## src/rtl/neuron_argmax_collector.sv

```systemverilog
// ---------------------------------------------------------------------------
// neuron_argmax_collector
//
// Purpose:
//   This is the downstream stage of the neuron output layer. When the layer
//   pulses `finish`, the block captures the packed neuron outputs. It then
//   scans them one element per clock for the largest signed value. Ties go to
//   the lowest index. Each {index, max} result is queued in a small FIFO and
//   offered to the result consumer on a valid/ready port.
//
// Optional feature (macro ARGMAX_RELU_EN):
//   When defined, every element is clamped to 0 if it is negative, before it
//   is compared. This gives res_max >= 0, and an all-negative vector yields
//   idx=0, max=0. When undefined, the comparison is raw signed and res_max
//   may be negative.
//
// Ports:
//   clk        in   rising-edge clock
//   rst        in   asynchronous active-low reset
//   finish     in   one-cycle pulse: out_vec is valid this cycle
//   out_vec    in   N_NEURONS*DATA_W packed outputs, neuron i at [i*DATA_W +: DATA_W]
//   res_valid  out  FIFO non-empty; res_idx/res_max show the head entry
//   res_ready  in   consumer accepts the head when res_valid && res_ready
//   res_idx    out  index of the winning neuron (head entry)
//   res_max    out  value of the winning neuron (head entry)
//   busy       out  high while in SCAN or WRITE
//   overflow   out  sticky: a finish pulse arrived while busy and was dropped
//   dbg_state  out  current FSM state (0 IDLE, 1 SCAN, 2 WRITE)
//
// Handshake: an entry transfers on a rising edge where res_valid && res_ready.
//   While res_valid is high and res_ready is low, the head entry is held
//   stable. res_valid never drops without a transfer, except on reset.
// ---------------------------------------------------------------------------
module neuron_argmax_collector #(
  parameter int N_NEURONS  = 8,
  parameter int DATA_W     = 8,
  parameter int IDX_W      = 3,
  parameter int FIFO_DEPTH = 4
) (
  input  logic                          clk,
  input  logic                          rst,
  input  logic                          finish,
  input  logic [N_NEURONS*DATA_W-1:0]   out_vec,
  output logic                          res_valid,
  input  logic                          res_ready,
  output logic [IDX_W-1:0]              res_idx,
  output logic [DATA_W-1:0]             res_max,
  output logic                          busy,
  output logic                          overflow,
  output logic [1:0]                    dbg_state
);

  localparam int PTR_W = $clog2(FIFO_DEPTH);
  localparam int CNT_W = PTR_W + 1;

  typedef enum logic [1:0] {
    ST_IDLE  = 2'd0,
    ST_SCAN  = 2'd1,
    ST_WRITE = 2'd2
  } state_t;

  state_t                        r_state;
  logic [N_NEURONS*DATA_W-1:0]   r_vec;
  logic [IDX_W-1:0]              r_cnt;
  logic [IDX_W-1:0]              r_idx;
  logic [DATA_W-1:0]             r_max;
  logic                          r_overflow;

  logic [IDX_W-1:0]              r_mem_idx [FIFO_DEPTH];
  logic [DATA_W-1:0]             r_mem_max [FIFO_DEPTH];
  logic [PTR_W-1:0]              r_wr_ptr;
  logic [PTR_W-1:0]              r_rd_ptr;
  logic [CNT_W-1:0]              r_count;

  logic [N_NEURONS*DATA_W-1:0]   w_vec_in;
  logic [DATA_W-1:0]             w_elem;
  logic                          w_full;
  logic                          w_pop;
  logic                          w_push;

  // Clamp negatives to zero when ReLU is enabled; identity otherwise.
  function automatic logic [DATA_W-1:0] relu(input logic [DATA_W-1:0] v);
`ifdef ARGMAX_RELU_EN
    return v[DATA_W-1] ? '0 : v;
`else
    return v;
`endif
  endfunction

  // The clamp is applied once, at capture. The scan then only ever sees
  // values that are already clamped.
  always_comb begin
    w_vec_in = '0;
    for (int i = 0; i < N_NEURONS; i++) begin
      w_vec_in[i*DATA_W +: DATA_W] = relu(out_vec[i*DATA_W +: DATA_W]);
    end
  end

  assign w_elem = r_vec[int'(r_cnt)*DATA_W +: DATA_W];

  assign res_valid = (r_count != '0);
  assign w_full    = (r_count == CNT_W'(FIFO_DEPTH));
  assign w_pop     = res_valid && res_ready;
  // A full FIFO can still accept the result on an edge where it also pops.
  assign w_push    = (r_state == ST_WRITE) && (!w_full || w_pop);

  assign busy      = (r_state != ST_IDLE);
  assign overflow  = r_overflow;
  assign dbg_state = r_state;
  assign res_idx   = r_mem_idx[r_rd_ptr];
  assign res_max   = r_mem_max[r_rd_ptr];

  // Control FSM and scan datapath
  always_ff @(posedge clk or negedge rst) begin
    if (!rst) begin
      r_state    <= ST_IDLE;
      r_vec      <= '0;
      r_cnt      <= '0;
      r_idx      <= '0;
      r_max      <= '0;
      r_overflow <= 1'b0;
    end else begin
      // A finish pulse that arrives while busy is dropped. The scan that is
      // already in flight carries on unaffected.
      if (finish && (r_state != ST_IDLE)) begin
        r_overflow <= 1'b1;
      end
      case (r_state)
        ST_IDLE: begin
          if (finish) begin
            r_vec   <= w_vec_in;
            r_max   <= w_vec_in[DATA_W-1:0];
            r_idx   <= '0;
            r_cnt   <= IDX_W'(1);
            r_state <= ST_SCAN;
          end
        end
        ST_SCAN: begin
          // A strict greater-than keeps the earliest index on ties.
          if ($signed(w_elem) > $signed(r_max)) begin
            r_max <= w_elem;
            r_idx <= r_cnt;
          end
          r_cnt <= r_cnt + IDX_W'(1);
          if (r_cnt == IDX_W'(N_NEURONS - 1)) begin
            r_state <= ST_WRITE;
          end
        end
        ST_WRITE: begin
          if (w_push) begin
            r_state <= ST_IDLE;
          end
        end
        default: r_state <= ST_IDLE;
      endcase
    end
  end

  // Result FIFO. The head entry is driven straight from storage, with no
  // write-to-read bypass, so a pushed entry first shows up after its edge.
  always_ff @(posedge clk or negedge rst) begin
    if (!rst) begin
      r_wr_ptr <= '0;
      r_rd_ptr <= '0;
      r_count  <= '0;
      for (int i = 0; i < FIFO_DEPTH; i++) begin
        r_mem_idx[i] <= '0;
        r_mem_max[i] <= '0;
      end
    end else begin
      if (w_push) begin
        r_mem_idx[r_wr_ptr] <= r_idx;
        r_mem_max[r_wr_ptr] <= r_max;
        r_wr_ptr            <= r_wr_ptr + PTR_W'(1);
      end
      if (w_pop) begin
        r_rd_ptr <= r_rd_ptr + PTR_W'(1);
      end
      case ({w_push, w_pop})
        2'b10:   r_count <= r_count + CNT_W'(1);
        2'b01:   r_count <= r_count - CNT_W'(1);
        default: r_count <= r_count;
      endcase
    end
  end

endmodule

```

## config.mk

```make
export PLATFORM = asap7
export DESIGN_NAME = neuron_argmax_collector
export DESIGN_NICKNAME = d
export VERILOG_FILES = /design/src/rtl/neuron_argmax_collector.sv
export SDC_FILE = /design/constraint.sdc
export NUM_CORES = 1
export LEC_CHECK = 0
export ABC_AREA = 1
export BUFFER_PORTS_ARGS = -buffer_cell BUFx2_ASAP7_75t_R
export CAP_MARGIN = 20
export CORE_ASPECT_RATIO = 2
export CORE_MARGIN = 1
export CORE_UTILIZATION = 64
export CORNER = TC
export DETAILED_ROUTE_END_ITERATION = 10
export GPL_TIMING_DRIVEN = 1
export PLACE_DENSITY = 0.87
export SYNTH_ARGS = -nofsm -noshare
export SYNTH_HDL_FRONTEND = slang
export SYNTH_SLANG_ARGS = --single-unit
```

## constraint.sdc

```tcl
# times in ps, capacitances in fF
create_clock -name clk -period 1015 [get_ports clk]
set_input_delay 50.75 -clock clk [delete_from_list [all_inputs] [get_ports clk]]
set_output_delay 50.75 -clock clk [all_outputs]
set_load 10 [all_outputs]
```

==> results of run 1 <==
worst paths after layout:
kind	slack, ps	cells past startpoint	from	endpoint
max	503	5	r_rd_ptr[1]$_DFFE_PN0P_	res_max[0]
max in group asynchronous	824	3	rst	r_vec[42]$_DFFE_PN0P_
min reg2reg	68	2	overflow$_DFFE_PN0P_	overflow$_DFFE_PN0P_
max reg2reg	522	12	r_cnt[0]$_DFFE_PN0P_	r_max[6]$_DFFE_PN0P_
min	4	3	out_vec[26]	r_vec[26]$_DFFE_PN0P_
min in group asynchronous	4	2	rst	r_count[2]$_DFFE_PN0P_
where the power goes:
part	internal, mW	switching [mW]	total (mW)
logic	0.227	0.331	0.558
clock network	0.0922	0.0641	0.156
registers	0.260	0.0695	0.329
placed cells by master (no fill, tap or decap), types with 3 or more instances in the layout:
cell	count
DFFASRHQNx1	132
TIEHIx1	132
INVx3	4
INVx1	49
BUFx10	18
NAND2x1	62
AND3x1	11
INVx2	5
BUFx2	160
BUFx8	3
AO21x1	194
OAI21x1	47
XOR2x2	6
BUFx3	4
AOI21x1	36
NOR2x1	146
AND2x2	11
per-layer routing:
metal	vias to the layer above	track usage, %	routed length, µm
M7	-	0	0
M6	0	0	0
M5	0	3.46	74
M4	74	2.64	168
M3	470	27.7	1250
M2	4136	21.6	613
M1	2910	-	-
per-stage QoR:
stage	area [µm²]	hold slack, ps	std cells	worst slack, ps
finish	129	4.04	1179	503
floorplan	112	29.6	895	676
global placement	119	67.3	1070	542
global route	129	-0.251	1179	482
CTS	129	0.0313	1170	506
detailed placement	119	69.5	1070	536
repair_timing:
action | CTS | global route
gates resized for setup | 0 | 0
setup buffers | 0 | 0
endpoints found under the hold margin | 90 | 9
hold buffers | 68 | 9
worst reg2reg max path, stage by stage (launching register included):
cell,delay [ps]
DFFASRHQNx1,54
BUFx3,63
INVx4,88
AO21x1,44
AO21x1,24
AOI21x1,19
NOR2x1,27
AND2x2,28
NOR2x2,14
OAI21x1,13
AOI21x1,57
OAI21x1,23
NAND2x1,20
cells by family (layout without fill, tap and decap cells):
| family | count (synthesis) | after routing | share of synthesized area, % |
|---|---|---|---|
| other | 1 | 132 | 0.0411 |
| AO/OA/AOI/OAI | 284 | 284 | 25.9 |
| XOR/XNOR | 6 | 6 | 0.904 |
| AND/OR/NAND/NOR | 239 | 239 | 19.9 |
| flip-flops | 132 | 132 | 47.0 |
| buffers and inverters | 102 | 252 | 6.23 |
state kept, by name, indices dropped and copies added, names as in the netlist:
register	count
r_vec	64
r_mem_max	32
r_mem_idx	12
r_max	8
r_cnt	3
r_count	3
r_idx	3
dbg_state	2
r_rd_ptr	2
r_wr_ptr	2
overflow	1
layout make-up:
class | count | area [µm²] | area share, %
sequential | 132 | 50.0 | 38.7
multi-input combinational | 529 | 49.7 | 38.4
timing repair buffer | 165 | 12.2 | 9.42
tie | 132 | 5.77 | 4.46
clock buffer | 23 | 4.37 | 3.38
tap | 134 | 3.91 | 3.02
inverter | 55 | 2.52 | 1.95
clock inverter | 9 | 0.816 | 0.631
==> results.ini, run 1 <==
[worst_hold_path]
min_path_type=input port to flop

[yosys]
ys_top_cells_by_area=DFFASRHQNx1, AO21x1, NOR2x1
synthCells=764
ys_async_sr_fraction_pct=100
synth-main-ff-cell=DFFASRHQNx1
ys_seq_elements=132
synth_most_common_cell=AO21x1
synth_cell_types=28
synth_top_area_share_pct=47.0
yosysWarnings=1
ys_seq_area_share_pct=47.0
syn_area_per_cell_um2=0.139
synth_commonest_cells=AO21x1, NOR2x1, DFFASRHQNx1, NAND2x1, INVx1
synthesis.area_um2=106
synth.largest_area_cell=DFFASRHQNx1

[die]
die_h_um=20.2
fp.dieW_um=11.1
die_area_um2=225
initial_utilization_pct=64.9
core_area_um2=164
ioPinCount=84
fp-row-count=67

[critical_path]
critPathTopFamily=buffers and inverters
worstPathRequired_ps=964
end_kind=primary output
cp.arrival_ps=461
path_class=flop to primary output
slowest_stage=DFFASRHQNx1
crit_fanout=23
slowest_delay_ps=129
timing.critical_path.buf_inv=2
cp_cell_sequence=INVx1 -> AO21x1 -> AO21x1 -> NAND2x1 -> BUFx2
crit_top_cell=AO21x1
cp-start-kind=flop

[cts]
cts_root_buffer=BUFx4
clk_pin_slew_ps=15
clockBufferDepth=2
cts_tree=done
cts_buffers=17
clock_latency_ps=84
cts.sinks=132
htreeDepth=4

[timing]
fmax_ghz=1.95
final.setup.tns_ps=0
post-route-period-util_pct=50.4
final-hold-violation-count=0
finalCriticalPeriod_ps=512
maxSlewHeadroom_pct=2.92
rsz0062_at_grt=false
drv_slew=0
setup_viol=0
finClkSkew_ps=5.63
tightestPinTransition_ps=311

[detailed_routing]
ant_nets=0
drt_pass1_iterations=4
num_vias=7590
detail_route.iter0.violations=229
drt-vias-per-instance=6.44
wirelength_mm=2.10
drc=0
wl_per_cell_um=1.78

[placement]
place_congestion=0.536
dp_hpwl_mm=1.42
portBuffers=83

[cells_and_area]
area_growth_pct=21.5
nFillCells=773
fin_util_pct=78.8
antennaDiodeCount=0
drive_gt1_share_pct=21.8
nets=1100

[global_route]
grt_use_total_pct=11.5
grt_overflow=0
grt_pass1_wl_mm=3.36
grt_max_degree=91
grt_pass1_vias=7304

[pwr]
total_power_mw=1.04
power.leakage_nw=81.3
p_per_area_nw_per_um2=8070
peakVddDrop_v=0.00254

[run_status]
status=completed

[flow_run]
drv_cap=0

No activity file was read; power rests on OpenSTA's default activity.
==> run 2, diff against run 1 <==
--- a/config.mk
+++ b/config.mk
@@ -10,11 +10,11 @@
 export CAP_MARGIN = 20
 export CORE_ASPECT_RATIO = 2
 export CORE_MARGIN = 1
-export CORE_UTILIZATION = 64
+export CORE_UTILIZATION = 54
 export CORNER = TC
 export DETAILED_ROUTE_END_ITERATION = 10
 export GPL_TIMING_DRIVEN = 1
-export PLACE_DENSITY = 0.87
+export PLACE_DENSITY = 0.79
 export SYNTH_ARGS = -nofsm -noshare
 export SYNTH_HDL_FRONTEND = slang
 export SYNTH_SLANG_ARGS = --single-unit
==> constraint.sdc (replaced) <==
# times in ps, capacitances in fF
create_clock -name clk -period 440 [get_ports clk]
set_input_delay 22 -clock clk [delete_from_list [all_inputs] [get_ports clk]]
set_output_delay 22 -clock clk [all_outputs]
set_load 10 [all_outputs]
==> results.ini, run 2 (same netlist as run 1, synthesis figures left out) <==
[cts]
cts_root_buffer=BUFx4
cts_buffers=17
clock_latency_ps=86
clockBufferDepth=2
cts_hold_buf=203
post_cts_resized=0
cts.sinks=132
cts_post_setup_buffers_inserted=0
htreeDepth=4
cts_tree=done
clk_pin_slew_ps=15

[global_route]
grt_pass1_vias=8187
grt_pass1_wl_mm=3.97
grt_use_total_pct=12.0
grt_max_degree=59
grt_overflow=0

[die]
core_area_um2=195
die_h_um=21.9
die_area_um2=261
fp-row-count=73
initial_utilization_pct=54.6
fp.dieW_um=11.9
ioPinCount=84

[detailed_routing]
detail_route.iter0.violations=219
wl_per_cell_um=1.83
drt-vias-per-instance=6.34
wirelength_mm=2.43
ant_nets=0
drc=0
num_vias=8401
drt_pass1_iterations=3

[critical_path]
cp-start-kind=flop
crit_fanout=42
end_kind=flop
path_class=flop to flop
worstPathRequired_ps=504
cp.arrival_ps=488

[timing]
finClkSkew_ps=6.28
holdWs_ps=5.52
final-hold-violation-count=0
finalCriticalPeriod_ps=424
setup_viol=0
tightestPinTransition_ps=188
final.setup.tns_ps=0
drv_slew=0
fmax_ghz=2.36
post-route-period-util_pct=96.5
rsz0062_at_grt=false
maxSlewHeadroom_pct=41.2

[pwr]
peakVddDrop_v=0.00650
power_frac_comb_pct=56.2
p_switching_mw=1.11
swShare_pct=43.3
p_seq_share_pct=28.7
power.leakage_nw=92.4
p_per_area_nw_per_um2=18300
p_int_mw=1.46
clock_power_share_pct=15.2

[placement]
portBuffers=83
dp.cells=1091
dp_hpwl_mm=1.52
place_congestion=0.531

[cells_and_area]
area_growth_pct=31.7
final_common_cell=BUFx2
largest_register=r_vec
largest_reg_flops=64
drive_gt1_share_pct=30.8
final_cells=1326
reg.largest.list=r_vec: 64 flops, r_mem_max: 32 flops, r_mem_idx: 12 flops
antennaDiodeCount=0
layout_common_cells=BUFx2, AO21x1, NOR2x1, DFFASRHQNx1, TIEHIx1
nets=1235

[run_status]
status=completed

[worst_hold_path]
min_path_type=input port to asynchronous set/reset pin

[flow_run]
drv_cap=0

==> run 2: changes by cell type in the layout (fill, tap and decap cells not counted), sizes merged <==
cell	delta
BUF	+140
INV	-5
==> run 2: cell type report <==
| cell class | instances | area [µm²] |
|---|---|---|
| repair buffers | 300 | 22.2 |
| clock buffers | 28 | 5.34 |
| tie cells | 132 | 5.77 |
| fillers | 912 | 54.6 |
| flip-flops and latches | 132 | 50.0 |
| multi-input cells | 529 | 49.7 |
| well taps | 146 | 4.26 |
| inverters | 55 | 2.52 |
| clock inverters | 4 | 0.321 |
==> run 2: power groups by stage <==
| stage | combinational (mW) | clock (mW) | sequential [mW] |
|---|---|---|---|
| 3_3_place_gp | 1.28 | 0 | 0.737 |
| 6_report | 1.44 | 0.389 | 0.737 |
| 2_1_floorplan | 1.20 | 0 | 0.719 |
| 5_1_grt | 1.50 | 0.403 | 0.744 |
| 3_5_place_dp | 1.30 | 0 | 0.738 |
| 4_1_cts | 1.42 | 0.391 | 0.732 |
==> run 2: metal layers <==
metal,share of wire [%],wire length (µm),track usage [%]
M3,59,1440,28.3
M2,29,705,22.2
M4,8.2,199,2.99
M5,3.4,83,4.20
M6,0,0,0
M7,0,0,0
==> run 2: critical path: stages (launching register included) <==
cell	delay, ps
DFFASRHQNx1	74
BUFx6f	39
NAND2x1	35
AOI21x1	17
OAI21x1	24
AND2x4	24
NAND2x1	9
NAND2x1	18
INVx1	14
AOI21x1	14
OAI21x1	12
AOI21x1	58
NAND2x1	22
NAND2x1	16
==> run 2: through the flow <==
| step | util, % | setup WS, ps | total power [mW] | area, µm² |
|---|---|---|---|---|
| final | 72.0 | 15.6 | 2.57 | 140 |
| after global routing | 72.0 | 8.67 | 2.65 | 140 |
| after CTS | 72.0 | 32.0 | 2.54 | 140 |
| after detailed placement | 61.5 | 33.9 | 2.04 | 120 |
| after global placement | 61.5 | 39.5 | 2.02 | 120 |
| after floorplan | - | 101 | 1.92 | 112 |
==> run 2: final timing paths <==
check,from,endpoint,cells past startpoint,slack [ps]
max reg2reg,r_cnt[0]$_DFFE_PN0P_,r_max[5]$_DFFE_PN0P_,13,16
max,r_cnt[0]$_DFFE_PN0P_,r_max[5]$_DFFE_PN0P_,13,16
min in group clk,out_vec[56],r_vec[56]$_DFFE_PN0P_,5,7
min,rst,r_max[5]$_DFFE_PN0P_,4,6
min reg2reg,r_mem_max[13]$_DFFE_PN0P_,r_mem_max[13]$_DFFE_PN0P_,2,76
max in group asynchronous,rst,r_cnt[2]$_DFFE_PN0P_,5,308
==> run 3, diff against run 2 <==
--- a/config.mk
+++ b/config.mk
@@ -18,3 +18,4 @@
 export SYNTH_ARGS = -nofsm -noshare
 export SYNTH_HDL_FRONTEND = slang
 export SYNTH_SLANG_ARGS = --single-unit
+export TNS_END_PERCENT = 5
==> constraint.sdc (replaced) <==
# times in ps, capacitances in fF
create_clock -name clk -period 440 [get_ports clk]
set_input_delay 66 -clock clk [delete_from_list [all_inputs] [get_ports clk]]
set_output_delay 66 -clock clk [all_outputs]
set_load 10 [all_outputs]
==> results.ini, run 3 (same netlist as run 1, synthesis figures left out) <==
[run_status]
status=finished with violations
violations=hold timing

[die]
initial_utilization_pct=54.6
core_area_um2=195
die_area_um2=261
ioPinCount=84
die_h_um=21.9
fp-row-count=73
fp.dieW_um=11.9

[pwr]
power.leakage_nw=81.2
power_frac_comb_pct=55.0
p_switching_mw=1.06
p_seq_share_pct=30.8
swShare_pct=44.5
p_per_area_nw_per_um2=18400
clock_power_share_pct=14.2
p_int_mw=1.32
peakVddDrop_v=0.00559

[cells_and_area]
reg.largest.list=r_vec: 64 flops, r_mem_max: 32 flops, r_mem_idx: 12 flops
largest_reg_flops=64
final_cells=1183
nets=1094
fin_util_pct=66.3
area_growth_pct=21.3
drive_gt1_share_pct=21.2
antennaDiodeCount=0
layout_common_cells=AO21x1, NOR2x1, BUFx2, DFFASRHQNx1, TIEHIx1
final_area_um2=129
nFillCells=991
largest_register=r_vec
final_common_cell=AO21x1

[cts]
post_cts_resized=0
cts_root_buffer=BUFx4
cts_buffers=17
cts.sinks=132
clock_latency_ps=85
htreeDepth=4
cts_post_setup_buffers_inserted=0
clockBufferDepth=2
clk_pin_slew_ps=14
cts_tree=done

[detailed_routing]
wl_per_cell_um=1.73
wirelength_mm=2.04
drc=0
num_vias=7303
detail_route.iter0.violations=171
drt_pass1_iterations=3
ant_nets=0
drt-vias-per-instance=6.17

[placement]
dp.cells=1092
portBuffers=83
place_congestion=0.530
dpl_cell_area_um2=120
dp_hpwl_mm=1.50

[critical_path]
end_kind=flop
worstPathRequired_ps=503
path_class=flop to flop
cp-start-kind=flop
crit_fanout=42
cp.arrival_ps=480

[timing]
fmax_ghz=2.40
finClkSkew_ps=5.55
finalCriticalPeriod_ps=417
final.setup.tns_ps=0
setup_viol=0
rsz0062_at_grt=false
final-hold-violation-count=3
maxSlewHeadroom_pct=32.0
tightestPinTransition_ps=218
post-route-period-util_pct=94.8
drv_slew=0
holdWs_ps=-4.07

[global_route]
grt_max_degree=69
grt_overflow=0
grt_pass1_wl_mm=3.33
grt_use_total_pct=10.1
grt_pass1_vias=7069

[flow_run]
drv_cap=0

[worst_hold_path]
min_path_type=input port to asynchronous set/reset pin

[run 3: cell types whose count changed in the layout (fill, tap and decap cells not counted), sizes merged]
cell | previous run | this run
BUF | 328 | 182
INV | 59 | 62
[run 3: per-layer routing]
metal  vias up  GRT usage (%)  wire length [µm]
M7           -              0                 0
M6           0              0                 0
M5           0           2.79                48
M4          52           2.82               129
M3         317           24.1              1230
M2        4038           18.7               636
M1        2896              -                 -
[run 3: power groups by stage]
stage               combinational (mW)  sequential [mW]  clock [mW]
finish                            1.31            0.731       0.339
global route                      1.37            0.741       0.353
CTS                               1.31            0.731       0.341
detailed placement                1.30            0.737           0
global placement                  1.29            0.736           0
floorplan                         1.20            0.719           0
[run 3: stage by stage]
stage               power (mW)  worst slack (ps)
floorplan                 1.92               101
global placement          2.02              38.5
detailed placement        2.04              33.5
CTS                       2.38              32.6
global route              2.46              8.93
finish                    2.38              22.7
[run 3: final timing paths]
check,from,end,slack [ps],depth (start not counted)
max,r_cnt[0]$_DFFE_PN0P_,r_max[5]$_DFFE_PN0P_,23,13
min,rst,r_vec[51]$_DFFE_PN0P_,-4,1
max reg2reg,r_cnt[0]$_DFFE_PN0P_,r_max[5]$_DFFE_PN0P_,23,13
min reg2reg,overflow$_DFFE_PN0P_,overflow$_DFFE_PN0P_,68,2
max in group asynchronous,rst,r_mem_idx[3]$_DFFE_PN0P_,296,2
min in group clk,out_vec[7],r_vec[7]$_DFFE_PN0P_,6,2
[run 3: cell type report]
class / count / area, µm² / share of cell area (%)
tie: 132 / 5.77 / 4.47
timing repair buffer: 159 / 12.0 / 9.31
clock inverter: 7 / 0.583 / 0.452
tap: 146 / 4.26 / 3.30
multi-input combinational: 529 / 49.7 / 38.5
sequential: 132 / 50.0 / 38.8
clock buffer: 23 / 4.17 / 3.23
inverter: 55 / 2.52 / 1.95
[run 3: worst max-delay path, cell delays in order (launching register included)]
cell and delay, ps:
DFFASRHQNx1 74, BUFx6f 41, NAND2x1 33, AOI21x1 16
OAI21x1 23, AND2x4 24, NAND2x1 10, NAND2x1 18
INVx1 13, AOI21x1 14, OAI21x1 12, AOI21x1 59
NAND2x1 22, NAND2x1 15
[run 3: timing repair]
action                     in CTS  in global routing
hold buffers                   47                 14
setup endpoints to repair       0                  0
hold endpoints to repair       47                 14
